## src/rtl/tl_cntr_param.sv

```systemverilog
// Round-robin traffic-light controller for NUM_DIR approaches: sensor-extended green,
// yellow, optional left turn, all-red clearance, plus a maintenance flash mode.
module tl_cntr_param #(
    parameter int unsigned NUM_DIR   = 2,
    parameter int unsigned CNT_W     = 8,
    parameter int unsigned GREEN_MIN = 4,
    parameter int unsigned GREEN_MAX = 10,
    parameter int unsigned YELLOW_T  = 2,
    parameter int unsigned LEFT_T    = 3,
    parameter int unsigned ALLRED_T  = 1,
    parameter int unsigned FLASH_T   = 4,
    localparam int unsigned DIR_W    = (NUM_DIR > 1) ? $clog2(NUM_DIR) : 1
) (
    input  logic                 clk,
    input  logic                 reset,
    input  logic [NUM_DIR-1:0]   t_sens,
    input  logic [NUM_DIR-1:0]   left_req,
    input  logic                 flash,
    output logic [2*NUM_DIR-1:0] lights,
    output logic [DIR_W-1:0]     cur_dir,
    output logic [2:0]           phase
);

    typedef enum logic [2:0] {
        GREEN  = 3'd0,
        YEL1   = 3'd1,
        LEFT   = 3'd2,
        YEL2   = 3'd3,
        ALLRED = 3'd4,
        FLASH  = 3'd5
    } state_e;

    localparam logic [CNT_W-1:0] GMIN_M1   = CNT_W'(GREEN_MIN - 1);
    localparam logic [CNT_W-1:0] GMAX_M1   = CNT_W'(GREEN_MAX - 1);
    localparam logic [CNT_W-1:0] YEL_M1    = CNT_W'(YELLOW_T - 1);
    localparam logic [CNT_W-1:0] LEFT_M1   = CNT_W'(LEFT_T - 1);
    localparam logic [CNT_W-1:0] ALLRED_M1 = CNT_W'(ALLRED_T - 1);
    localparam logic [CNT_W-1:0] FLASH_M1  = CNT_W'(FLASH_T - 1);
    localparam logic [DIR_W-1:0] DIR_LAST  = DIR_W'(NUM_DIR - 1);

    state_e             state_q, state_d;
    logic [CNT_W-1:0]   timer_q, timer_d;
    logic [DIR_W-1:0]   dir_q, dir_d;
    logic [NUM_DIR-1:0] left_lat_q, left_lat_d;
    logic               blink_q, blink_d;
    logic               from_flash_q, from_flash_d;

    always_ff @(posedge clk or posedge reset) begin
        if (reset) begin
            state_q      <= GREEN;
            timer_q      <= '0;
            dir_q        <= '0;
            left_lat_q   <= '0;
            blink_q      <= 1'b0;
            from_flash_q <= 1'b0;
        end else begin
            state_q      <= state_d;
            timer_q      <= timer_d;
            dir_q        <= dir_d;
            left_lat_q   <= left_lat_d;
            blink_q      <= blink_d;
            from_flash_q <= from_flash_d;
        end
    end

    always_comb begin
        state_d = state_q;
        if (flash) begin
            state_d = FLASH;
        end else begin
            unique case (state_q)
                GREEN:  if (timer_q >= GMIN_M1 && (!t_sens[dir_q] || timer_q == GMAX_M1))
                            state_d = YEL1;
                YEL1:   if (timer_q == YEL_M1)
                            state_d = (left_lat_q[dir_q] | left_req[dir_q]) ? LEFT : ALLRED;
                LEFT:   if (timer_q == LEFT_M1) state_d = YEL2;
                YEL2:   if (timer_q == YEL_M1) state_d = ALLRED;
                ALLRED: if (timer_q == ALLRED_M1) state_d = GREEN;
                FLASH:  state_d = ALLRED;
                default: state_d = GREEN;
            endcase
        end
    end

    // Leaving flash restarts service at approach 0 once the clearance interval completes.
    always_comb begin
        dir_d        = dir_q;
        from_flash_d = 1'b0;
        if (state_q == FLASH)
            from_flash_d = 1'b1;
        else if (state_q == ALLRED)
            from_flash_d = from_flash_q;
        if (state_q == ALLRED && state_d == GREEN)
            dir_d = from_flash_q ? '0 : ((dir_q == DIR_LAST) ? '0 : dir_q + 1'b1);
    end

    always_comb begin
        left_lat_d = left_lat_q | left_req;
        if (state_d == LEFT && state_q != LEFT)
            left_lat_d[dir_q] = 1'b0;
        if (state_d == FLASH)
            left_lat_d = '0;
    end

    always_comb begin
        timer_d = timer_q + 1'b1;
        blink_d = blink_q;
        if (state_d != state_q) begin
            timer_d = '0;
            blink_d = 1'b0;
        end else if (state_q == FLASH && timer_q == FLASH_M1) begin
            timer_d = '0;
            blink_d = ~blink_q;
        end
    end

    always_comb begin
        lights = '1;
        for (int unsigned i = 0; i < NUM_DIR; i++) begin
            if (state_q == FLASH) begin
                lights[2*i +: 2] = blink_q ? 2'b11 : 2'b01;
            end else if (DIR_W'(i) == dir_q) begin
                unique case (state_q)
                    GREEN:       lights[2*i +: 2] = 2'b00;
                    YEL1, YEL2:  lights[2*i +: 2] = 2'b01;
                    LEFT:        lights[2*i +: 2] = 2'b10;
                    default:     lights[2*i +: 2] = 2'b11;
                endcase
            end
        end
    end

    assign cur_dir = dir_q;
    assign phase   = state_q;

endmodule
```

## config.mk

```make
export PLATFORM = ihp-sg13g2
export DESIGN_NAME = tl_cntr_param
export DESIGN_NICKNAME = d
export VERILOG_FILES = /design/src/rtl/tl_cntr_param.sv
export SDC_FILE = /design/constraint.sdc
export NUM_CORES = 1
export LEC_CHECK = 0
export ABC_AREA = 0
export BUFFER_PORTS_ARGS = -buffer_cell sg13g2_buf_2
export CAP_MARGIN = 20
export CORE_UTILIZATION = 47
export DETAILED_ROUTE_END_ITERATION = 10
export PLACE_DENSITY = 0.68
export SLEW_MARGIN = 20
export SYNTH_ARGS = -nofsm -noshare
export SYNTH_HDL_FRONTEND = slang
export SYNTH_SLANG_ARGS = --single-unit
```

## constraint.sdc

```tcl
create_clock -name clk -period 2.9 [get_ports clk]
set_input_delay 0.58 -clock clk [delete_from_list [all_inputs] [get_ports clk]]
set_output_delay 0.58 -clock clk [all_outputs]
set_load 0.01 [all_outputs]
```

======== Word-level counts from Yosys, hierarchy flattened ========
Cells that the tools add are included.
word-level totals
  input bits .............................. 7
  register bits ........................... 16
  output and inout bits ................... 8
cells by class
  $add $sub $neg .......................... 2
  multiplexer cells ....................... 32
  $lt $le $gt $ge ......................... 3
  reduce and logical (&&, ||, !) cells .... 12
  equality and inequality tests ........... 14
  bitwise logic cells ..................... 5
operators with widths
  cell                   number
  $mux W3                7
  $pmux W3 S6            1
  $eq A8 B2 Y1 const B   2
  $mux W8                2
  $mux W2                7
  $mux W1                13
  $eq A3 B2 Y1 const B   3
  $eq A3 B3 Y1 const B   3
  $add A8 B1 Y8 const B  1
  $eq A8 B1 Y1 const B   1
  $eq A8 B4 Y1 const B   1
  $ge A8 B2 Y1 const B   1
  $logic_not A8 Y1       1
  $logic_not A3 Y1       2
  $pmux W2 S3            1
  $logic_and A1 B1 Y1    5
  $eq A3 B1 Y1 const B   1
  $ne A3 B2 Y1 const B   1
  $ne A3 B3 Y1           1
  $and A2 B2 Y2          1
  $lt A1 B2 Y1 const B   1
  $ne A2 B2 Y1 const B   1
  $not A2 Y2             1
  $or A2 B2 Y2           1
  9 further kinds        9

======== Depth between registers and ports, before layout ========
Gate-level depths: netlist of run 1.
  word-level depth ........................ 12
  depth in mapped cells ................... 7
  depth with buffers taken out ............ 5

======== Worst setup path before layout of run 1 ========
No wires, ideal clock.
  path type ............................... reg2out
  start point ............................. register state_q[2] (netlist: phase[2])
  end point ............................... output port lights[1]
  data arrival time ....................... 757 ps
  setup slack ............................. 1563 ps
  required time ........................... 2320 ps
  cell stages (with the launch flop) ...... 6
  buffers on the path ..................... 1
  cell sequence ........................... dfrbpq_1 > buf_1 > nor2b_1 > nand2_1 > nor2_1 > a21oi_1
between the ends
  longest elaborated chain between the ends .. 5
RTL lines
  element                                       RTL line  source
  from (decl)                                   41        state_e state_q, state_d;
  from (signal assigned)                        57        state_q <= state_d;
  $eq A3 B2 Y1 or $eq A3 B1 Y1 (tied branches)  123       unique case (state_q)
  $reduce_or A2 Y1                              123
  $pmux W2 S3                                   123
  $mux W2                                       122       end else if (DIR_W'(i) == dir_q) begin
  $mux W2 (*)                                   120       if (state_q == FLASH) begin
  to (decl)                                     19        output logic [2*NUM_DIR-1:0] lights,
Mark *: on every way between the ends. The rest lies on a longest branch, timed or not.

======== Final worst setup path of run 1 ========
  start point ............................. register state_q[2] (netlist: phase[2])
  end point ............................... output port lights[3]
Same word-level chain as after synthesis.

==> metrics, run 1 <==
run status complete, no violations; number of buffers between clock root and the deepest sink 2; flip-flop and latch count after synthesis 16; Hold Violations, Final 0; total of warnings raised by yosys 1; Chip Width 97.7 um; number of buffers inserted during clock tree synthesis 5; H-tree levels 2; wire length on Metal3 1.62 mm; Seq. cell area 784 um^2; critical path endpoint category output pin; clock latency at the later pin of the worst-skew pair 190 ps; critical path type reg -> out; fraction of layout instances using a drive strength above 1 15.0%; final setup violation count 0; CTS tree built; Setup WS pre-CTS 1380 ps; detail-routed via count per cell 6.61; reported max-cap violation count 0; initial core utilization 49.0%; count of fill cells added during filler insertion 221; post-DP HPWL 2.67 mm; top cells by area, synth dfrbpq_1 (42%), a221oi_1 (7.1%), nand2_1 (5.9%); time the worst path needs with I/O delays and setup 1550 ps; Worst Max-Slew Pin Slew 253 ps; skew final 8.75 ps; pins over their fanout limit 0; reg2reg end timer_q[0]; number of tapcells 0; Cells after Synth 124; placed standard-cell area 1980 um^2; worst relative slew slack 89.9%; LEAKAGE 117 nW; DR vias 972; Placed Cells 142; overall track demand over capacity in global routing 5.52%; NumNets Final 156; number of buffers inserted by post-CTS setup repair 0; Area Growth Syn to Fin 9.42%; average footprint of a synthesized cell 14.9 um^2; hold buffers post-CTS 0; Post-Route Setup TNS 0 ps; cell taking the most area after synthesis dfrbpq_1; Metal4 WL 100 um; pin count of the biggest net entering global routing 9; crit share post-route 53.4%; first-pass GRT wire length 5.64 mm; upper clock frequency limit 0.645 GHz; maximum fanout encountered on the critical timing path 5; Seq/Total Area, Yosys 42.4%; area occupied by multi-input gates 958 um^2; clock-pin slew of the registers on the worst-case setup and hold paths 50 ps; Die Outline Area 9550 um^2; type of origin of the critical path register; DRT Pass-1 Iters 4; final estimated routing congestion in global placement 0.480; Power Dens Cells 324 nW/um^2; detailed router's first-iteration violation count 74; share of the synthesized area in the top cell type 42.4%; number of antenna repair diodes 0; clock tree root driver cell buf_2; CP Data Arrival Time 970 ps; clk sinks 16; total gr overflow 0; number of placement rows 16; Synth cell types 29; post-synth net total 131; Worst Hold Slack 331 ps; post-synth design cell area 1850 um^2; maximum resistive drop on vdd 0.00219 V; buffers added on ports 14; final core utilization 53.6%; number of gates given a new drive strength after cts 0; startpoint of the worst-slack reg-to-reg timing path timer_q[2]; die boundary height 97.7 um; Post-DRT Antenna Nets 0; Top Ports 15; wire length on Metal2 1.64 mm; hold path cells 2; DRC violations left 0; Total Power Consumption 0.655 mW; slack of the critical path 1350 ps; post-route cell area 2020 um^2; FF-to-FF setup slack 1500 ps; number of slew-limit violations in the final report 0; worst setup path endpoint lights[3]; Finished Layout Cells 147; vias in the first global route 966; path class of the lowest-slack min-delay path reg -> reg; crit path launch phase[2]; hold wc startpoint blink_q; average routed wire per standard cell 22.8 um; number of cells on the worst reg-to-reg path 7; required arrival time at the worst endpoint 2320 ps; Routed Wire Length 3.36 mm; area of the core region 3770 um^2; RSZ-0062 raised after global routing false; antenna violations before repair 0
-- flip-flops by register name (all words and copies together) (netlist names) --
name / cells
blink_q: 1
cur_dir: 1
from_flash_q: 1
left_lat_q: 2
phase: 3
timer_q: 8
-- worst min path at each step --
| stage | to |
|---|---|
| global placement | from_flash_q |
| floorplan | from_flash_q |
| finish | blink_q |
| global route | blink_q |
| CTS | blink_q |
| detailed placement | blink_q |
-- cells by family after synthesis --
group | synth area share (%)
and+or+nand+nor | 28.7
AOI/OAI and AO/OA | 18.2
DFF | 42.4
buffers and inverters | 5.79
xor gates and xnor gates | 3.93
muxes | 0.981
-- routing by layer --
layer | vias to the layer above | track usage (%) | part of all wire, %
Metal1 | 503 | - | -
Metal5 | - | 0 | 0
Metal4 | 0 | 0 | 3.0
Metal3 | 25 | 9.56 | 48
Metal2 | 444 | 12.9 | 49
-- Yosys cell counts --
cell type,number
xnor2_1,2
or2_1,3
nand2_1,15
a21o_1,2
mux2_1,1
nor4_1,3
nor2b_1,3
or3_1,4
dfrbpq_1,16
and2_1,3
xor2_1,3
inv_1,8
and4_2,1
nand2b_1,2
nor2_1,11
nand3_1,3
a21oi_2,1
buf_2,2
buf_4,1
buf_1,1
buf_8,1
a21oi_1,7
a221oi_1,9
nand4_1,3
a22oi_1,2
or3_2,1
o21ai_1,9
nor3_1,6
and3_1,1
-- cells in the final DEF (no fill, tap or decap), types with 2 or more instances in the layout --
cell type	instances
buf_1	9
or2_1	3
o21ai_1	9
a22oi_1	2
a21o_1	2
dfrbpq_1	16
nor4_1	3
nand4_1	3
and2_1	3
nor2b_1	3
nor2_1	11
buf_2	19
a21oi_1	7
nor3_1	6
xor2_1	3
a221oi_1	9
or3_1	4
inv_1	8
nand2_1	15
xnor2_1	2
nand2b_1	2
nand3_1	3
-- worst max-delay path: stages, from the launching register on --
cell and delay, ps:
dfrbpq_1 230, nor2b_1 190, nand2_1 120, nor2_1 100, a21oi_1 50, buf_2 100
-- cell type report --
class / instances / area share [%]
clock buffer: 5 / 2.24
inverter: 8 / 2.15
multi-input combinational: 95 / 47.4
sequential: 16 / 38.7
timing repair buffer: 23 / 9.51
-- report_power, final --
group / internal (mW) / switching (mW)
logic: 0.0807 / 0.120
registers: 0.344 / 0.0283
clock network: 0.0340 / 0.0473
Note: power is estimated with default switching activity, not from simulation.
==> run 2, diff against run 1 <==
==> constraint.sdc (replaced) <==
create_clock -name clk -period 1.5 [get_ports clk]
set_input_delay 0.3 -clock clk [delete_from_list [all_inputs] [get_ports clk]]
set_output_delay 0.3 -clock clk [all_outputs]
set_load 0.01 [all_outputs]
==> run 2 against run 1 <==
Compared with the run above: highest routed layer unchanged; first-iteration DRC count increased by 12%; largest cell class unchanged; clock power increased by 93%; worst setup slack got worse by 1200 ps; critical path depth increased by 1; critical endpoint is now timer_q[7]; clock-buffer cell count unchanged; utilization unchanged; clock skew decreased by 5.6 ps.
==> metrics, run 2 (synthesis results as in run 1) <==
run status complete, no violations (unchanged); first-pass GRT wire length 5.90 mm (was 5.64 mm); required arrival time at the worst endpoint 1550 ps (was 2320 ps); Hold Violations, Final 0 (unchanged); buffers added on ports 14 (unchanged); average routed wire per standard cell 23.6 um (was 22.8 um); critical path's largest stage delay 240 ps (was 230 ps); DRC violations left 0 (unchanged); upper clock frequency limit 0.744 GHz; H-tree levels 2 (unchanged); CP Data Arrival Time 1400 ps (was 970 ps); pin count of the biggest net entering global routing 9 (unchanged); total gr overflow 0 (unchanged); vias in the first global route 983 (was 966); Top Ports 15 (unchanged); DR vias 945 (was 972); crit share post-route 89.7%; area occupied by multi-input gates 958 um^2 (unchanged); number of buffers inserted during clock tree synthesis 5 (unchanged); Area Growth Syn to Fin 9.42% (unchanged); LEAKAGE 116 nW (was 117 nW); most frequent cells in the layout buf_2 (19), dfrbpq_1 (16), nand2_1 (15) (unchanged); clk sinks 16 (unchanged); path class of the lowest-slack min-delay path reg -> reg (unchanged); final estimated routing congestion in global placement 0.483 (was 0.480); Routed Wire Length 3.47 mm (was 3.36 mm); critical path endpoint category register (was output pin); post-DP HPWL 2.76 mm (was 2.67 mm); type of origin of the critical path register (unchanged); worst relative slew slack 90.1% (was 89.9%); pins over their fanout limit 0 (unchanged); number of placement rows 16 (unchanged); post-route cell area 2020 um^2 (unchanged); die boundary height 97.7 um (unchanged); number of buffers inserted by post-CTS setup repair 0 (unchanged); DRT Pass-1 Iters 4 (unchanged); number of buffers between clock root and the deepest sink 2 (unchanged); number of slew-limit violations in the final report 0 (unchanged); final setup violation count 0 (unchanged); overall track demand over capacity in global routing 5.77% (was 5.52%); critical path, cell by cell or3_1 -> or2_1 -> a21oi_2 -> nand3_1 -> buf_1 -> a221oi_1 (was nor2b_1 -> nand2_1 -> nor2_1 -> a21oi_1 -> buf_2); Post-Route Setup TNS 0 ps (unchanged); max FFs per register 8 (unchanged); critical path type reg -> reg (was reg -> out); fraction of layout instances using a drive strength above 1 15.0% (unchanged); reported max-cap violation count 0 (unchanged); number of tapcells 0 (unchanged); count of fill cells added during filler insertion 224 (was 221); Worst Hold Slack 318 ps (was 331 ps); cell at the slowest stage of the critical path dfrbpq_1 (unchanged); initial core utilization 49.0% (unchanged); maximum resistive drop on vdd 0.00544 V (was 0.00219 V); number of antenna repair diodes 0 (unchanged); detail-routed via count per cell 6.43 (was 6.61); maximum fanout encountered on the critical timing path 7 (was 5); area of the core region 3770 um^2 (unchanged); Post-DRT Antenna Nets 0 (unchanged); NumNets Final 156 (unchanged); antenna violations before repair 0 (unchanged); clock latency at the later pin of the worst-skew pair 190 ps (about the same); Chip Width 97.7 um (unchanged); number of gates given a new drive strength after cts 0 (unchanged); detailed router's first-iteration violation count 83 (was 74); CTS tree built (unchanged); Power Dens Cells 625 nW/um^2 (was 324 nW/um^2); Worst Max-Slew Pin Slew 247 ps (was 253 ps); clock tree root driver cell buf_2 (unchanged); hold buffers post-CTS 0 (unchanged); placed standard-cell area 1980 um^2 (unchanged); time the worst path needs with I/O delays and setup 1340 ps; Seq. cell area 784 um^2 (unchanged); most frequent standard cell in the layout excluding fill and tap cells buf_2 (unchanged); largest reg by FF count timer_q (unchanged); RSZ-0062 raised after global routing false (unchanged); clock-pin slew of the registers on the worst-case setup and hold paths 50 ps (about the same); skew final 3.12 ps (was 8.75 ps); Die Outline Area 9550 um^2 (unchanged)
## run 2: final timing paths
kind / from / end / slack [ps] / depth (start not counted)
worst max register to register: timer_q[5] / timer_q[7] / 160 / 6
worst min-delay path: cur_dir / left_lat_q[1] / 320 / 1
max in group asynchronous: reset / left_lat_q[1] / 900 / 3
min in group asynchronous: reset / timer_q[0] / 560 / 3
worst max-delay path: timer_q[5] / timer_q[7] / 160 / 6
worst min register to register: cur_dir / left_lat_q[1] / 320 / 1
## run 2: cell type report
cell class	count	area share, %
Sequential cell	16	38.7
Clock buffer	5	2.24
Multi-Input combinational cell	95	47.4
Timing Repair Buffer	23	9.51
Inverter	8	2.15
## run 2: report_power, final
part	internal, mW	total, mW	switching (mW)
registers	0.665	0.717	0.0521
logic	0.156	0.390	0.234
clock network	0.0657	0.157	0.0915
## run 2: worst max-delay path, delay by kind of cell (launching register included)
| family | cells | cell delay [ps] |
|---|---|---|
| compound gates | 2 | 230 |
| buf+inv | 1 | 150 |
| simple gates | 3 | 600 |
| flops | 1 | 240 |
## run 2: through the flow
stage,worst slack (ps),util (%),power (mW),std cells
CTS,174,53.6,1.27,147
detailed placement,180,52.4,1.11,142
global route,98.6,53.6,1.34,147
finish,155,53.6,1.26,147
floorplan,443,-,0.991,124
global placement,208,52.4,1.11,142
## run 2: per-layer routing
| layer | vias up | wire, um | global-route usage [%] |
|---|---|---|---|
| Metal5 | - | 0 | 0 |
| Metal4 | 0 | 114 | 0 |
| Metal3 | 24 | 1560 | 9.29 |
| Metal2 | 416 | 1800 | 14.5 |
| Metal1 | 505 | - | - |
==> run 3, diff against run 2 <==
--- a/config.mk
+++ b/config.mk
@@ -8,6 +8,7 @@
 export ABC_AREA = 0
 export BUFFER_PORTS_ARGS = -buffer_cell sg13g2_buf_2
 export CAP_MARGIN = 20
+export CORE_MARGIN = 35
 export CORE_UTILIZATION = 47
 export DETAILED_ROUTE_END_ITERATION = 10
 export PLACE_DENSITY = 0.68
==> run 3 against run 2 <==
Compared with the run above: routed wire length is 7.0% higher; register-to-register slack better by 30 ps; global-route usage decreased by 2.7 points; non-clock buffer count is 1 higher; worst setup slack better by 5.3 ps; clock-buffer cell count unchanged; largest cell class unchanged; highest routed layer unchanged.
==> metrics, run 3 (synthesis results as in run 1) <==
run status complete, no violations (unchanged); skew final 4.63 ps (was 3.12 ps); buffers added on ports 14 (unchanged); RSZ-0062 raised after global routing false (unchanged); crit path launch phase[1] (was timer_q[5]); Power Dens Cells 629 nW/um^2 (was 625 nW/um^2); wire length on Metal2 1.85 mm (was 1.80 mm); reg2reg end timer_q[3] (was timer_q[7]); required arrival time at the worst endpoint 1200 ps (was 1550 ps); Area Growth Syn to Fin 9.81% (was 9.42%); fraction of layout instances using a drive strength above 1 14.9% (was 15.0%); number of cells on the worst reg-to-reg path 6 (unchanged); Top Ports 15 (unchanged); CTS tree built (unchanged); vias in the first global route 1,007 (was 983); pin count of the biggest net entering global routing 9 (unchanged); worst setup path endpoint lights[3] (was timer_q[7]); hold buffers post-CTS 0 (unchanged); DR vias 966 (was 945); Die Outline Area 17,600 um^2 (was 9550 um^2); CP Data Arrival Time 1040 ps (was 1400 ps); detailed router's first-iteration violation count 42 (was 83); Highest Signal Layer Metal4 (unchanged); maximum resistive drop on vdd 0.00534 V (was 0.00544 V); post-DP HPWL 2.95 mm (was 2.76 mm); time the worst path needs with I/O delays and setup 1340 ps (about the same); DRC violations left 0 (unchanged); upper clock frequency limit 0.747 GHz (was 0.744 GHz); FF-to-FF setup slack 190 ps (was 160 ps); H-tree levels 2 (unchanged); total gr overflow 0 (unchanged); number of tapcells 0 (unchanged); number of buffers inserted by post-CTS setup repair 0 (unchanged); die boundary height 133 um (was 97.7 um); count of fill cells added during filler insertion 195 (was 224); type of origin of the critical path register (unchanged); LEAKAGE 103 nW (was 116 nW); clock tree root driver cell buf_2 (unchanged); number of gates given a new drive strength after cts 0 (unchanged); reported max-cap violation count 0 (unchanged); critical path endpoint category output pin (was register); crit share post-route 89.3% (was 89.7%); clock latency at the later pin of the worst-skew pair 190 ps (about the same); wire length on Metal3 1.80 mm (was 1.56 mm); detail-routed via count per cell 6.53 (was 6.43); Routed Wire Length 3.72 mm (was 3.47 mm); average routed wire per standard cell 25.1 um (was 23.6 um); Post-DRT Antenna Nets 0 (unchanged); number of antenna repair diodes 0 (unchanged); area occupied by multi-input gates 958 um^2 (unchanged); Seq. cell area 784 um^2 (unchanged); final estimated routing congestion in global placement 0.479 (was 0.483); area of the core region 3540 um^2 (was 3770 um^2); maximum fanout encountered on the critical timing path 7 (unchanged); Metal4 WL 66 um (was 114 um); Post-Route Setup TNS 0 ps (unchanged); first-pass GRT wire length 6.04 mm (was 5.90 mm); initial core utilization 52.3% (was 49.0%); antenna violations before repair 0 (unchanged); clk sinks 16 (unchanged); hold wc startpoint left_req[0] (was cur_dir); NumNets Final 157 (was 156); pins over their fanout limit 0 (unchanged); max FFs per register 8 (unchanged); overall track demand over capacity in global routing 3.04% (was 5.77%); Worst Max-Slew Pin Slew 242 ps (was 247 ps); critical path type reg -> out (was reg -> reg); Setup WS pre-CTS 198 ps (was 180 ps); clock-pin slew of the registers on the worst-case setup and hold paths 50 ps (about the same); Total Power Consumption 1.28 mW (was 1.26 mW); number of buffers inserted during clock tree synthesis 5 (unchanged); number of placement rows 15 (was 16); number of slew-limit violations in the final report 0 (unchanged); largest reg by FF count timer_q (unchanged); slack of the critical path 161 ps (was 155 ps); number of buffers between clock root and the deepest sink 2 (unchanged); most frequent cells in the layout buf_2 (19), dfrbpq_1 (16), nand2_1 (15) (unchanged); most frequent standard cell in the layout excluding fill and tap cells buf_2 (unchanged); Chip Width 133 um (was 97.7 um); DRT Pass-1 Iters 4 (unchanged); startpoint of the worst-slack reg-to-reg timing path timer_q[4] (was timer_q[5]); final core utilization 57.4% (was 53.6%); path class of the lowest-slack min-delay path in -> reg (was reg -> reg); worst relative slew slack 90.4% (was 90.1%); Hold Violations, Final 0 (unchanged); final setup violation count 0 (unchanged)
[run 3: worst min-delay path by stage]
stage	slack, ps	end	depth (start not counted)
finish	320	left_lat_q[0]	3
floorplan	290	from_flash_q	2
CTS	310	left_lat_q[0]	3
global route	310	left_lat_q[0]	3
detailed placement	320	left_lat_q[1]	1
global placement	310	left_lat_q[1]	1
[run 3: layout make-up]
class	instances	share of cell area, %
inverter	8	2.14
sequential	16	38.6
multi-input combinational	95	47.2
clock buffer	5	2.23
timing repair buffer	24	9.83
[run 3: critical path: stages, from the launching register on]
cell and delay, ps:
dfrbpq_1 230, nor2b_1 190, nand2_1 160, nor2_1 120, a21oi_1 60, buf_2 100
[run 3: stage by stage]
step	std cells	cell area (um^2)	hold slack, ps
6_report	148	2030	323
5_1_grt	148	2030	315
4_1_cts	148	2030	315
3_5_place_dp	143	1980	315
3_3_place_gp	143	1980	310
2_1_floorplan	124	1850	294
[run 3: routing by layer]
| metal | up-vias | GRT usage [%] |
|---|---|---|
| Metal2 | 445 | 6.85 |
| Metal1 | 508 | - |
| Metal4 | 0 | 0 |
| Metal3 | 13 | 5.44 |
| Metal5 | - | 0 |
[run 3: power by group]
group	internal (mW)	total [mW]	switching (mW)
logic	0.159	0.405	0.246
clock network	0.0658	0.158	0.0925
registers	0.665	0.714	0.0488
